<file path="src/rtl/ws2812_chain_driver.sv">
// Self-timed WS2812 chain driver: preamble, per-pixel NRZ bit stream, latch low.
// Define LED_BRIGHTNESS_EN to add the global brightness port (each byte scaled on capture).
module ws2812_chain_driver #(
  parameter int LED_COUNT    = 8,
  parameter int COLOR_BITS   = 24,
  parameter int BIT_PERIOD   = 63,
  parameter int T0H          = 20,
  parameter int T1H          = 40,
  parameter int RESET_CYCLES = 2500,
  localparam int IDX_W       = $clog2(LED_COUNT + 1)
) (
  input  logic                  clk_50Mhz,
  input  logic                  rst_n,
  input  logic                  start,
  input  logic [COLOR_BITS-1:0] pix_data,
  input  logic                  pix_valid,
  output logic                  pix_ready,
  output logic                  dout,
  output logic                  busy,
  output logic                  frame_done,
  output logic                  underrun,
  output logic [IDX_W-1:0]      led_idx
`ifdef LED_BRIGHTNESS_EN
  ,
  input  logic [7:0]            brightness
`endif
);

  localparam int BW = (BIT_PERIOD > 1) ? $clog2(BIT_PERIOD) : 1;
  localparam int RW = $clog2(RESET_CYCLES + 1);
  localparam int CW = (COLOR_BITS > 1) ? $clog2(COLOR_BITS) : 1;

  localparam logic [BW-1:0]    BIT_LAST   = BW'(BIT_PERIOD - 1);
  localparam logic [BW-1:0]    T0H_C      = BW'(T0H);
  localparam logic [BW-1:0]    T1H_C      = BW'(T1H);
  localparam logic [RW-1:0]    RST_LAST   = RW'(RESET_CYCLES - 1);
  localparam logic [CW-1:0]    COLOR_LAST = CW'(COLOR_BITS - 1);
  localparam logic [IDX_W-1:0] LED_LAST   = IDX_W'(LED_COUNT - 1);
  localparam logic [IDX_W-1:0] LED_MAX    = IDX_W'(LED_COUNT);

  typedef enum logic [1:0] {IDLE, PREAMBLE, SEND, LATCH} state_t;

  state_t                  state;
  logic [RW-1:0]           rst_cnt;
  logic [BW-1:0]           bit_cnt;
  logic [BW-1:0]           bit_cnt_nxt;
  logic [BW-1:0]           high_time;
  logic [CW-1:0]           bit_idx;
  logic [COLOR_BITS-1:0]   shifter;
  logic [COLOR_BITS-1:0]   hold_data;
  logic [COLOR_BITS-1:0]   captured;
  logic                    hold_valid;
  logic [IDX_W-1:0]        req_cnt;
  logic                    handshake;

  assign pix_ready   = busy && !hold_valid && (req_cnt < LED_MAX);
  assign handshake   = pix_valid && pix_ready;
  assign high_time   = shifter[COLOR_BITS-1] ? T1H_C : T0H_C;
  assign bit_cnt_nxt = bit_cnt + BW'(1);

`ifdef LED_BRIGHTNESS_EN
  logic [16:0] scaled;
  always_comb begin
    captured = pix_data;
    scaled   = '0;
    for (int i = 0; i < COLOR_BITS / 8; i++) begin
      scaled = 17'(pix_data[i*8 +: 8]) * (17'(brightness) + 17'd1);
      captured[i*8 +: 8] = scaled[15:8];
    end
  end
`else
  always_comb begin
    captured = pix_data;
  end
`endif

  // Every bit period starts high because T0H > 0, so a load always drives dout to 1.
  always_ff @(posedge clk_50Mhz) begin
    if (!rst_n) begin
      state      <= IDLE;
      rst_cnt    <= '0;
      bit_cnt    <= '0;
      bit_idx    <= '0;
      shifter    <= '0;
      hold_data  <= '0;
      hold_valid <= 1'b0;
      req_cnt    <= '0;
      led_idx    <= '0;
      dout       <= 1'b0;
      busy       <= 1'b0;
      frame_done <= 1'b0;
      underrun   <= 1'b0;
    end else begin
      frame_done <= 1'b0;
      underrun   <= 1'b0;

      if (handshake) begin
        hold_data  <= captured;
        hold_valid <= 1'b1;
        req_cnt    <= req_cnt + IDX_W'(1);
      end

      case (state)
        IDLE: begin
          if (start && !frame_done) begin
            state      <= PREAMBLE;
            busy       <= 1'b1;
            dout       <= 1'b0;
            rst_cnt    <= '0;
            req_cnt    <= '0;
            led_idx    <= '0;
            hold_valid <= 1'b0;
          end
        end

        PREAMBLE: begin
          if (rst_cnt != RST_LAST) begin
            rst_cnt <= rst_cnt + RW'(1);
          end else if (hold_valid) begin
            shifter    <= hold_data;
            hold_valid <= 1'b0;
            bit_cnt    <= '0;
            bit_idx    <= '0;
            dout       <= 1'b1;
            state      <= SEND;
          end
        end

        SEND: begin
          if (bit_cnt != BIT_LAST) begin
            bit_cnt <= bit_cnt_nxt;
            dout    <= (bit_cnt_nxt < high_time);
          end else if (bit_idx != COLOR_LAST) begin
            shifter <= shifter << 1;
            bit_idx <= bit_idx + CW'(1);
            bit_cnt <= '0;
            dout    <= 1'b1;
          end else begin
            led_idx <= led_idx + IDX_W'(1);
            if (led_idx == LED_LAST) begin
              state   <= LATCH;
              rst_cnt <= '0;
              dout    <= 1'b0;
            end else if (hold_valid) begin
              shifter    <= hold_data;
              hold_valid <= 1'b0;
              bit_cnt    <= '0;
              bit_idx    <= '0;
              dout       <= 1'b1;
            end else begin
              underrun <= 1'b1;
              state    <= LATCH;
              rst_cnt  <= '0;
              dout     <= 1'b0;
            end
          end
        end

        LATCH: begin
          if (rst_cnt != RST_LAST) begin
            rst_cnt <= rst_cnt + RW'(1);
          end else begin
            state      <= IDLE;
            busy       <= 1'b0;
            frame_done <= 1'b1;
          end
        end

        default: state <= IDLE;
      endcase
    end
  end

endmodule

</file>
<file path="config.mk">
export PLATFORM = ihp-sg13g2
export DESIGN_NAME = ws2812_chain_driver
export DESIGN_NICKNAME = d
export VERILOG_FILES = /design/src/rtl/ws2812_chain_driver.sv
export SDC_FILE = /design/constraint.sdc
export NUM_CORES = 1
export LEC_CHECK = 0
export ABC_AREA = 1
export BUFFER_PORTS_ARGS = -buffer_cell sg13g2_buf_2
export CAP_MARGIN = 5
export CORE_ASPECT_RATIO = 1.4
export CORE_MARGIN = 20
export CORE_UTILIZATION = 25
export CTS_CLUSTER_DIAMETER = 50
export DETAILED_ROUTE_END_ITERATION = 8
export GPL_TIMING_DRIVEN = 0
export SETUP_SLACK_MARGIN = 0.3
export SYNTH_ARGS = -nofsm -noshare
export SYNTH_HDL_FRONTEND = slang
export SYNTH_SLANG_ARGS = --single-unit
</file>
<file path="constraint.sdc">
create_clock -name clk_50Mhz -period 1.7 [get_ports clk_50Mhz]
set_clock_uncertainty 0.1 [all_clocks]
set_input_delay 0.34 -clock clk_50Mhz [delete_from_list [all_inputs] [get_ports clk_50Mhz]]
set_output_delay 0.34 -clock clk_50Mhz [all_outputs]
set_load 0.03 [all_outputs]
</file>
==> results by group, run 1 <==
Power and ir drop
  • Gate power share: 34.4%
  • Clock Power Share: 26.7%
  • Pwr dens: 607 mW/mm²
  • Switching power: 2.11 mW
  • Internal: 5.74 mW
  • Max VDD drop: 9.53 mV
  • Lkg Pwr: 1340 nW
  • Final Power: 7.85 mW
  • Sw Ratio: 26.9%
  • Reg power frac: 38.9%

Placed design
  • DPL Wire Length: 13100 µm
  • GP Congestion: 0.503
  • IO buf count: 35

Timing
  • Final worst path period share: 94.6%
  • Fin crit period: 1.61 ns
  • Final Hold Violating Endpoints: 0
  • Max Fclk: 0.622 GHz
  • # setup viols final: 0
  • Max-fanout violation count: 1
  • RSZ-0062 raised after global routing: true
  • Worst-margin pin slew: 0.352 ns
  • Relative slew slack: 86.0%
  • Final Slew Violations: 0

Clock tree
  • CTS sink count: 86
  • CTS tree: built
  • Clock slew at reported path FFs: 0.03 ns
  • Clock Latency Late Sink: 0.30 ns
  • CTS max path bufs: 2
  • Clock root buffer: buf_8
  • H-tree depth: 4
  • TritonCTS Buffers: 17

Synthesis
  • Synth unique cells: 27
  • Yosys warning count: 1
  • Post-Syn Area per Cell: 14.2 µm²
  • Sequential area share after synthesis: 50.3%
  • Most used DFF post-synth: dfrbpq_1
  • Yosys top cell by area: dfrbpq_1
  • Top post-synthesis cells by area: dfrbpq_1, o21ai_1, a21oi_1
  • Area fraction of the dominant cell type after synthesis: 50.3%
  • Post-synthesis register bit count: 86
  • Netlist area before placement: 0.00838 mm²
  • Post-Syn Instances: 589

Drt
  • Vias per cell: 5.67
  • Total routed wirelength: 22300 µm
  • DR vias: 5181
  • Number of antenna-violating nets in the routed design: 0
  • WL per Instance: 24.4 µm
  • Drt first-iter violations: 351
  • Initial DRT Pass Iterations: 4
  • Drc violations: 0

Finish
  • Layout cell share with drive strength beyond 1: 31.1%
  • Area delta synth->final: 54.2%
  • N_diodes: 0
  • Final core occ: 39.5%
  • Fill cell count: 1972
  • Final #Nets: 933

Critical path
  • Worst Path Required: 1.77 ns
  • Crit Path Class: reg -> reg
  • Worst setup EP type: flip-flop
  • Arr. time, crit path: 1.68 ns
  • Crit Path Max Fanout: 4
  • Startpoint types: flip-flop

Run status
  • Status: finished, violations left
  • Failing checks: max-fanout violations

Floorplanning
  • Die footprint: 0.0500 mm²
  • Die H: 257 µm
  • Starting density of the core: 25.6%
  • Core Box Area: 0.0327 mm²
  • # IOs: 37
  • Site Rows: 56
  • Chip width: 195 µm
  • Well Taps: 0

Global route
  • Total Routing Usage GR: 5.48%
  • Global-route wire length before repair: 31300 µm
  • Largest net degree at the start of global routing: 17
  • Grt total ovfl: 0
  • Vias in the first global route: 4683
  • Antenna violations before repair: 0

Run
  • Max-cap violation count: 0

Min path
  • Worst Hold Class: in -> reg
==> area by class of cell <==
cell class | instances | area [µm²] | area share, %
plain buffers | 27 | 466 | 3.61
clock buffers | 17 | 749 | 5.80
clock inverters | 10 | 54.4 | 0.421
inverters | 68 | 448 | 3.47
multi-input cells | 407 | 3920 | 30.3
flip-flops and latches | 86 | 4240 | 32.8
tie cells | 86 | 624 | 4.83
repair buffers | 212 | 2430 | 18.8
==> through the flow <==
stage	setup TNS (ns)	cells	hold WS (ns)	worst slack, ns	instance area [µm²]
after global routing	-0.0788	913	0.132	-0.0471	12900
final	0	913	0.151	0.0912	12900
after floorplan	0	674	0.166	0.301	9000
after CTS	0	860	0.123	0.224	11800
after detailed placement	-10.97	737	0.186	-0.406	9520
after global placement	0	709	0.184	0.0468	9320
==> sequential cells by signal, indices dropped and copies added (netlist names), 2 cells and up <==
name and cells:
hold_data 24, shifter 24, rst_cnt 12, bit_cnt 6
bit_idx 5, led_idx 4, req_cnt 4, state 2
==> cell families (layout without fill, tap and decap cells) <==
logic type	count (synthesis)	after routing	synth area share [%]
simple gates	231	231	22.4
buf+inv	95	334	7.88
flops	86	86	50.3
xor+xnor	1	1	0.173
other cells	1	86	0.0866
compound gates	175	175	19.2
==> metal layers <==
metal	track usage, %	up-vias	wire length [µm]
Metal1	-	2555	-
Metal2	15.3	2363	12500
Metal3	7.27	263	7820
Metal4	0.404	0	2020
Metal5	0	-	0
==> Yosys cell counts, types with 2 or more instances <==
| library cell | instances |
|---|---|
| inv_2 | 4 |
| buf_1 | 18 |
| nand2_1 | 75 |
| inv_4 | 3 |
| dfrbpq_1 | 86 |
| o21ai_1 | 90 |
| buf_2 | 4 |
| nand3_1 | 15 |
| a22oi_1 | 6 |
| nand2b_1 | 7 |
| buf_4 | 2 |
| a21oi_1 | 77 |
| nand2_2 | 10 |
| nor2b_1 | 11 |
| nor2_2 | 15 |
| nor4_1 | 2 |
| inv_1 | 61 |
| nand4_1 | 2 |
| buf_8 | 3 |
| nor3_1 | 8 |
| nor2_1 | 83 |
| nor3_2 | 2 |
==> timing repair <==
action                     in CTS  in global routing
setup endpoints to repair      84                 80
gates resized for setup       123                129
pin swaps                      49                 68
hold buffers                    0                  0
setup buffers                  96                 53
==> cells in the final DEF (no fill, tap or decap), drive strengths merged <==
master and count:
buf 256, nor2 98, o21ai 90, tiehi 86, dfrbpq 86, nand2 85
inv 78, a21oi 78, nand3 15, nor2b 11, nor3 10, nand2b 7
a22oi 6, nor4 2, nand4 2, and3 1, xnor2 1, a21o 1
==> power groups by stage <==
stage | Clock (mW) | Combinational (mW) | Sequential, mW
2_1_floorplan | 0 | 0.862 | 3.07
3_3_place_gp | 0 | 1.16 | 3.07
3_5_place_dp | 0 | 1.24 | 3.07
4_1_cts | 2.13 | 1.95 | 3.05
5_1_grt | 2.21 | 2.89 | 3.06
6_report | 2.10 | 2.70 | 3.05
==> final timing paths <==
| path | to | slack (ns) | startpoint | cells after the start |
|---|---|---|---|---|
| worst max-delay path | bit_idx[3] | 0.09 | bit_idx[2] | 16 |
| worst max register to register | bit_idx[3] | 0.09 | bit_idx[2] | 16 |
| worst min register to register | hold_data[20] | 0.20 | hold_data[20] | 2 |
| worst min-delay path | hold_data[19] | 0.15 | pix_data[19] | 3 |
==> critical path: stages, from the launching register on <==
cell	delay, ns
dfrbpq_2	0.19
nand3_1	0.08
buf_4	0.10
nor2_2	0.07
buf_1	0.08
buf_1	0.07
buf_1	0.07
buf_2	0.08
buf_1	0.08
buf_1	0.08
buf_2	0.07
buf_1	0.06
buf_1	0.06
nand3_1	0.07
o21ai_1	0.07
nand2_1	0.08
a21oi_1	0.07
No activity file was read; power rests on OpenSTA's default activity.
==> inputs of run 2 (changes only) <==
REMOVE_ABC_BUFFERS = 1   (was default)
TNS_END_PERCENT = 1   (was default)
==> run 2 against run 1 <==
  * The run still ends with max-fanout violations unresolved
  * Global-route usage decreased by 0.89 points
  * Die area unchanged
  * Power fell by 16%
  * Setup slack improved by 0.14 ns
  * Core utilization shrank 6.3 points
  * Register-to-register slack gained 0.14 ns
  * Flip-flop and latch count stayed put
  * Worst hold slack worse by 0.027 ns
  * Critical path type unchanged
  * Largest cell class unchanged
==> results by group, run 2 (synthesis results as in run 1) <==
Run status
  • Status: finished, violations left
  • Failing checks: max-fanout violations

Finish
  • Reg area: 0.00424 mm² (about the same)
  • Final #Nets: 818 (-12%)
  • Fill cell count: 2179 (+10%)
  • Area delta synth->final: 29.6%
  • N_diodes: 0 (unchanged)
  • Layout cell share with drive strength beyond 1: 18.8% (-12 points)
  • Final core occ: 33.2% (-6.3 points)
  • Most frequent cells in the layout: o21ai_1, tiehi, a21oi_1, nor2_1, dfrbpq_1
  • Commonest non-fill, non-tap cell in the layout: o21ai_1
  • Footprint of the multi-input gates: 0.00357 mm² (-8.7%)
  • Largest registers: hold_data x24, shifter x24, rst_cnt x12

Power and ir drop
  • Final Power: 6.62 mW (-16%)
  • Lkg Pwr: 1410 nW (+5.4%)
  • Max VDD drop: 16.7 mV (+75%)
  • Pwr dens: 610 mW/mm² (+0.41%)

Drt
  • WL per Instance: 20.8 µm (-15%)
  • Total routed wirelength: 16600 µm (-26%)
  • Number of antenna-violating nets in the routed design: 0 (unchanged)
  • Max layer used: Metal4
  • Drt first-iter violations: 222 (-37%)
  • WL Metal3: 6770 µm (-13%)
  • DR vias: 4233 (-18%)
  • Metal4 routed wirelength: 299 µm (-85%)
  • Metal2 wire length: 9490 µm (-24%)
  • Initial DRT Pass Iterations: 4 (unchanged)
  • Vias per cell: 5.30 (-6.5%)
  • Drc violations: 0 (unchanged)

Timing
  • Final worst path period share: 86.4% (-8.2 points)
  • Hold_ws: 0.124 ns (-0.0268 ns)
  • Final Hold Violating Endpoints: 0 (unchanged)
  • # setup viols final: 0 (unchanged)
  • Relative slew slack: 86.1% (+0.10 points)
  • Max-fanout violation count: 1 (unchanged)
  • Fin crit period: 1.47 ns (-0.140 ns)
  • Post-route worst setup slack: 0.231 ns (+0.140 ns)
  • Worst-margin pin slew: 0.349 ns (-0.00256 ns)
  • Final Slew Violations: 0 (unchanged)
  • Max Fclk: 0.681 GHz (+9.5%)
  • RSZ-0062 raised after global routing: true

Global route
  • Total Routing Usage GR: 4.59% (-0.89 points)
  • Global-route wire length before repair: 26400 µm (-16%)
  • Antenna violations before repair: 0 (unchanged)
  • Grt total ovfl: 0 (unchanged)
  • Largest net degree at the start of global routing: 17 (unchanged)
  • Vias in the first global route: 4328 (-7.6%)

Min path
  • Min-Delay Path Depth: 3 (unchanged)
  • Worst Hold Class: in -> reg
  • Hold path start: rst_n
  • Hold worst-path end: hold_data[13]

Clock tree
  • CTS tree: built
  • Clock slew at reported path FFs: 0.03 ns (about the same)
  • CTS sink count: 86 (unchanged)
  • CTS max path bufs: 2 (unchanged)
  • TritonCTS Buffers: 17 (unchanged)
  • H-tree depth: 4 (unchanged)
  • Clock root buffer: buf_8
  • Clock Latency Late Sink: 0.31 ns (about the same)

Floorplanning
  • Core Box Area: 0.0327 mm² (unchanged)
  • Die footprint: 0.0500 mm² (unchanged)
  • # IOs: 37 (unchanged)
  • Chip width: 195 µm (unchanged)
  • Die H: 257 µm (unchanged)
  • Site Rows: 56 (unchanged)
  • Well Taps: 0 (unchanged)
  • Starting density of the core: 25.6% (unchanged)

Critical path
  • Worst R2R Start: rst_cnt[3]
  • Worst r2r dst: rst_cnt[6]
  • Critical-path top delay cell: dfrbpq_2
  • Crit Path Class: reg -> reg
  • Arr. time, crit path: 1.56 ns (-0.12 ns)
  • Max stage delay on crit path: 0.20 ns (about the same)
  • Crit Path Max Fanout: 8 (+4)
  • R2R setup slack: 0.23 ns (+0.14 ns)
  • Critical-path cell list: inv_1 > nand2_1 > nor2_2 > nand3_1 > buf_1 > buf_1 > buf_1 > nor2_1 > nor2b_1 > nand2_2 > buf_4 > inv_4 > nand2_1 > nand2_1 > nor2_1
  • Crit path max-delay family: simple AND/OR/NAND/NOR gates
  • Reg2reg path depth: 15 (-1)
  • Startpoint types: flip-flop
  • Worst Path Required: 1.79 ns (+0.02 ns)
  • Worst setup EP type: flip-flop
  • CP Buf/Inv Count: 6 (-4)

Run
  • Max-cap violation count: 0 (unchanged)

Placed design
  • IO buf count: 36 (+2.9%)
  • Dpl ws: -0.442 ns (-0.0368 ns)
  • GP Congestion: 0.503 (unchanged)
  • DPL Wire Length: 12300 µm (-6.5%)
run 2: changes by cell type in the layout (fill, tap and decap cells not counted), moves of 7 or more:
cell     change
buf_1       -68
a21oi_1     +26
buf_2       -15
nand2_1     +21
buf_8       -20
nor2_1      +24
nor2_2      -24
buf_16      -13
inv_1        +7
nand2_2     -21
inv_2        -7
a21oi_2     -26
run 2: repair_timing:
item | in CTS | in global routing
setup buffers | 29 | 15
setup endpoints to repair | 83 | 70
pin swaps | 13 | 12
resized for setup | 62 | 24
hold buffers | 0 | 0
run 2: worst max-delay path by stage:
stage | startpoint | endpoint | slack [ns] | depth (start not counted)
2_1_floorplan | hold_valid | req_cnt[2] | -0.44 | 8
3_3_place_gp | hold_valid | req_cnt[3] | -1.15 | 8
3_5_place_dp | state[0] | shifter[19] | -0.44 | 14
4_1_cts | bit_idx[0] | rst_cnt[11] | 0.22 | 13
5_1_grt | state[1] | bit_cnt[5] | 0.09 | 15
6_report | rst_cnt[3] | rst_cnt[6] | 0.23 | 15
run 2: metal layers:
metal / GRT usage [%] / vias to the layer above
Metal5: 0 / -
Metal4: 0 / 0
Metal3: 7.11 / 57
Metal2: 11.8 / 1855
Metal1: - / 2321
run 2: metrics by stage:
stage               setup TNS (ns)  std cells  cell area [µm²]
detailed placement           -7.85        727             9380
finish                           0        798            10900
global route                     0        798            10900
CTS                              0        783            10600
floorplan                    -8.53        647             8730
global placement            -46.46        683             9060
run 2: cell type report:
type	count	area share, %
sequential	86	39.0
multi-input combinational	407	32.9
timing repair buffer	124	11.2
clock buffer	17	6.90
tie	86	5.75
inverter	68	3.73
clock inverter	10	0.501
run 2: worst reg2reg max path: cells and delay by family, from the launching register on:
family / cells / stage delay (ns)
buffers and inverters: 6 / 0.47
flip-flops: 1 / 0.20
AND/OR/NAND/NOR: 9 / 0.61
run 2: power breakdown:
group	switching [mW]	internal, mW	total, mW
logic	0.905	0.565	1.47
registers	0.0689	2.99	3.06
clock network	0.660	1.43	2.09
total	1.63	4.99	6.62
==> inputs of run 3 (changes only) <==
clock period = 1.5 ns   (was 1.7 ns; I/O delays follow)
==> run 3 against run 2 <==
  * The flow still finishes with violations (max-fanout violations)
  * Non-clock buffer count increased by 13
  * Power increased by 16%
  * Sequential share of layout area down 1.0 points
  * Combinational power rose by 27%
  * Global-route usage up 0.12 points
  * Die area unchanged
  * Critical path type unchanged
  * Highest routed layer unchanged
==> results by group, run 3 (synthesis results as in run 1) <==
Global route
  • Grt total ovfl: 0 (unchanged)
  • Largest net degree at the start of global routing: 17 (unchanged)
  • Global-route wire length before repair: 27100 µm (+2.6%)
  • Vias in the first global route: 4369 (+0.95%)
  • Antenna violations before repair: 0 (unchanged)
  • Total Routing Usage GR: 4.71% (+0.12 points)

Critical path
  • Crit Path Class: reg -> reg
  • Max stage delay on crit path: 0.20 ns (about the same)
  • Arr. time, crit path: 1.54 ns (-0.02 ns)
  • Total stage count of the critical path: 14 (-1)
  • Crit path max-delay family: simple AND/OR/NAND/NOR gates
  • CP Buf/Inv Count: 4 (-2)
  • Worst R2R Start: rst_cnt[5]
  • Critical-path cell list: inv_2 > nand2_1 > nor2_2 > nand3_1 > nand2_2 > nand2_2 > nor2_2 > nand2_2 > buf_8 > buf_16 > buf_8 > nor2_2 > a21oi_2 > nor2_2
  • Startpoint types: flip-flop
  • Critical path startpoint: rst_cnt[5]
  • Critical-path top delay cell: dfrbpq_1
  • Crit Path Max Fanout: 8 (unchanged)
  • Reg2reg path depth: 14 (-1)
  • Worst setup EP type: flip-flop
  • CP dominant cell by count: nor2_2
  • Worst Path Required: 1.57 ns (-0.22 ns)

Timing
  • # setup viols final: 0 (unchanged)
  • Worst-margin pin slew: 0.242 ns (-0.107 ns)
  • Final worst path period share: 98.0% (+12 points)
  • Hold_ws: 0.0873 ns (-0.0364 ns)
  • Fin crit period: 1.47 ns (+0.000639 ns)
  • Max-fanout violation count: 1 (unchanged)
  • Max Fclk: 0.680 GHz (about the same)
  • RSZ-0062 raised after global routing: true
  • Final Slew Violations: 0 (unchanged)
  • Post-route worst setup slack: 0.0302 ns (-0.201 ns)
  • Relative slew slack: 90.3% (+4.3 points)
  • Final Hold Violating Endpoints: 0 (unchanged)
  • Setup_tns: 0 ns (unchanged)

Clock tree
  • CTS max path bufs: 2 (unchanged)
  • Post-CTS Hold Fix Bufs: 0 (unchanged)
  • CTS tree: built
  • Clock root buffer: buf_8
  • Clock slew at reported path FFs: 0.03 ns (about the same)
  • TritonCTS Buffers: 17 (unchanged)
  • H-tree depth: 4 (unchanged)
  • CTS sink count: 86 (unchanged)
  • Clock Latency Late Sink: 0.31 ns (about the same)

Drt
  • Initial DRT Pass Iterations: 4 (unchanged)
  • Total routed wirelength: 17000 µm (+2.5%)
  • Drt first-iter violations: 213 (-4.1%)
  • Metal2 wire length: 9570 µm (+0.80%)
  • Vias per cell: 5.32 (+0.35%)
  • Drc violations: 0 (unchanged)
  • Metal4 routed wirelength: 553 µm (+85%)
  • WL per Instance: 20.9 µm (+0.85%)
  • DR vias: 4317 (+2.0%)
  • WL Metal3: 6860 µm (+1.2%)
  • Number of antenna-violating nets in the routed design: 0 (unchanged)

Floorplanning
  • Starting density of the core: 25.6% (unchanged)
  • Chip width: 195 µm (unchanged)
  • Well Taps: 0 (unchanged)
  • Die footprint: 0.0500 mm² (unchanged)
  • # IOs: 37 (unchanged)
  • Die H: 257 µm (unchanged)
  • Site Rows: 56 (unchanged)
  • Core Box Area: 0.0327 mm² (unchanged)

Power and ir drop
  • Lkg Pwr: 1400 nW (-0.97%)
  • Internal: 5.80 mW (+16%)
  • Gate power share: 24.3% (+2.1 points)
  • Switching power: 1.90 mW (+16%)
  • Sw Ratio: 24.7% (about the same)
  • Clock Power Share: 30.7% (-0.9 points)
  • Pwr dens: 690 mW/mm² (+13%)
  • Max VDD drop: 19.4 mV (+17%)
  • Reg power frac: 45.0% (-1.2 points)

Finish
  • Largest registers: hold_data x24, shifter x24, rst_cnt x12
  • Most frequent cells in the layout: o21ai_1, tiehi, a21oi_1
  • Layout cell share with drive strength beyond 1: 21.6% (+2.8 points)
  • Fill cell count: 2164 (-0.69%)
  • Commonest non-fill, non-tap cell in the layout: o21ai_1
  • Area delta synth->final: 33.2%
  • Post-route cell area: 0.0112 mm² (+2.8%)
  • Final #Nets: 831 (+1.6%)
  • N_diodes: 0 (unchanged)
  • Final Non-Filler Cells: 811 (+1.6%)

Min path
  • Worst Hold Class: in -> reg
  • Hold path start: rst_n
  • Min-Delay Path Depth: 3 (unchanged)

Run
  • Max-cap violation count: 0 (unchanged)

Placed design
  • GP Congestion: 0.503 (unchanged)
  • IO buf count: 36 (unchanged)
  • Dpl ws: -0.642 ns (-0.200 ns)
  • Dpl cells: 727 (unchanged)
  • Placed cell area: 0.00938 mm² (unchanged)
  • DPL Wire Length: 12300 µm (unchanged)

Run status
  • Failing checks: max-fanout violations
  • Status: finished, violations left
[run 3: routing by layer]
| metal | GRT usage (%) | vias to the layer above | share of wire (%) |
|---|---|---|---|
| Metal1 | - | 2354 | - |
| Metal2 | 12.4 | 1885 | 56 |
| Metal3 | 7.10 | 78 | 40 |
| Metal4 | 0 | 0 | 3.3 |
| Metal5 | 0 | - | 0 |
[run 3: layout make-up]
| class | count | area, µm² | share of cell area (%) |
|---|---|---|---|
| clock inverter | 10 | 54.4 | 0.488 |
| inverter | 68 | 410 | 3.67 |
| sequential | 86 | 4240 | 38.0 |
| clock buffer | 17 | 749 | 6.71 |
| tie | 86 | 624 | 5.59 |
| timing repair buffer | 137 | 1470 | 13.2 |
| multi-input combinational | 407 | 3620 | 32.4 |
[run 3: final timing paths]
| kind | to | slack (ns) |
|---|---|---|
| worst max-delay path | shifter[20] | 0.03 |
| worst min-delay path | hold_data[13] | 0.09 |
| worst max register to register | shifter[20] | 0.03 |
| worst min register to register | hold_data[23] | 0.19 |
[run 3: power groups by stage]
stage / Clock [mW] / Sequential (mW) / Combinational [mW]
global placement: 0 / 3.50 / 1.18
floorplan: 0 / 3.49 / 0.869
global route: 2.52 / 3.48 / 2.09
finish: 2.36 / 3.47 / 1.87
detailed placement: 0 / 3.50 / 1.29
CTS: 2.42 / 3.47 / 1.69
[run 3: per-stage QoR]
| step | power [mW] | utilization, % |
|---|---|---|
| after global routing | 8.08 | 34.1 |
| final | 7.70 | 34.1 |
| after detailed placement | 4.79 | 28.7 |
| after CTS | 7.58 | 33.3 |
| after global placement | 4.69 | 27.7 |
| after floorplan | 4.36 | - |
[run 3: timing repair]
action                                  CTS  global route
setup buffers                            45            12
resized for setup                        88            36
pin swaps                                19            22
hold endpoints to repair                  0             0
endpoints found under the setup margin   86            86
[run 3: worst min-delay path, cell delays in order]
cell     delay [ns]
buf_2          0.08
o21ai_1        0.05
a21oi_1        0.03
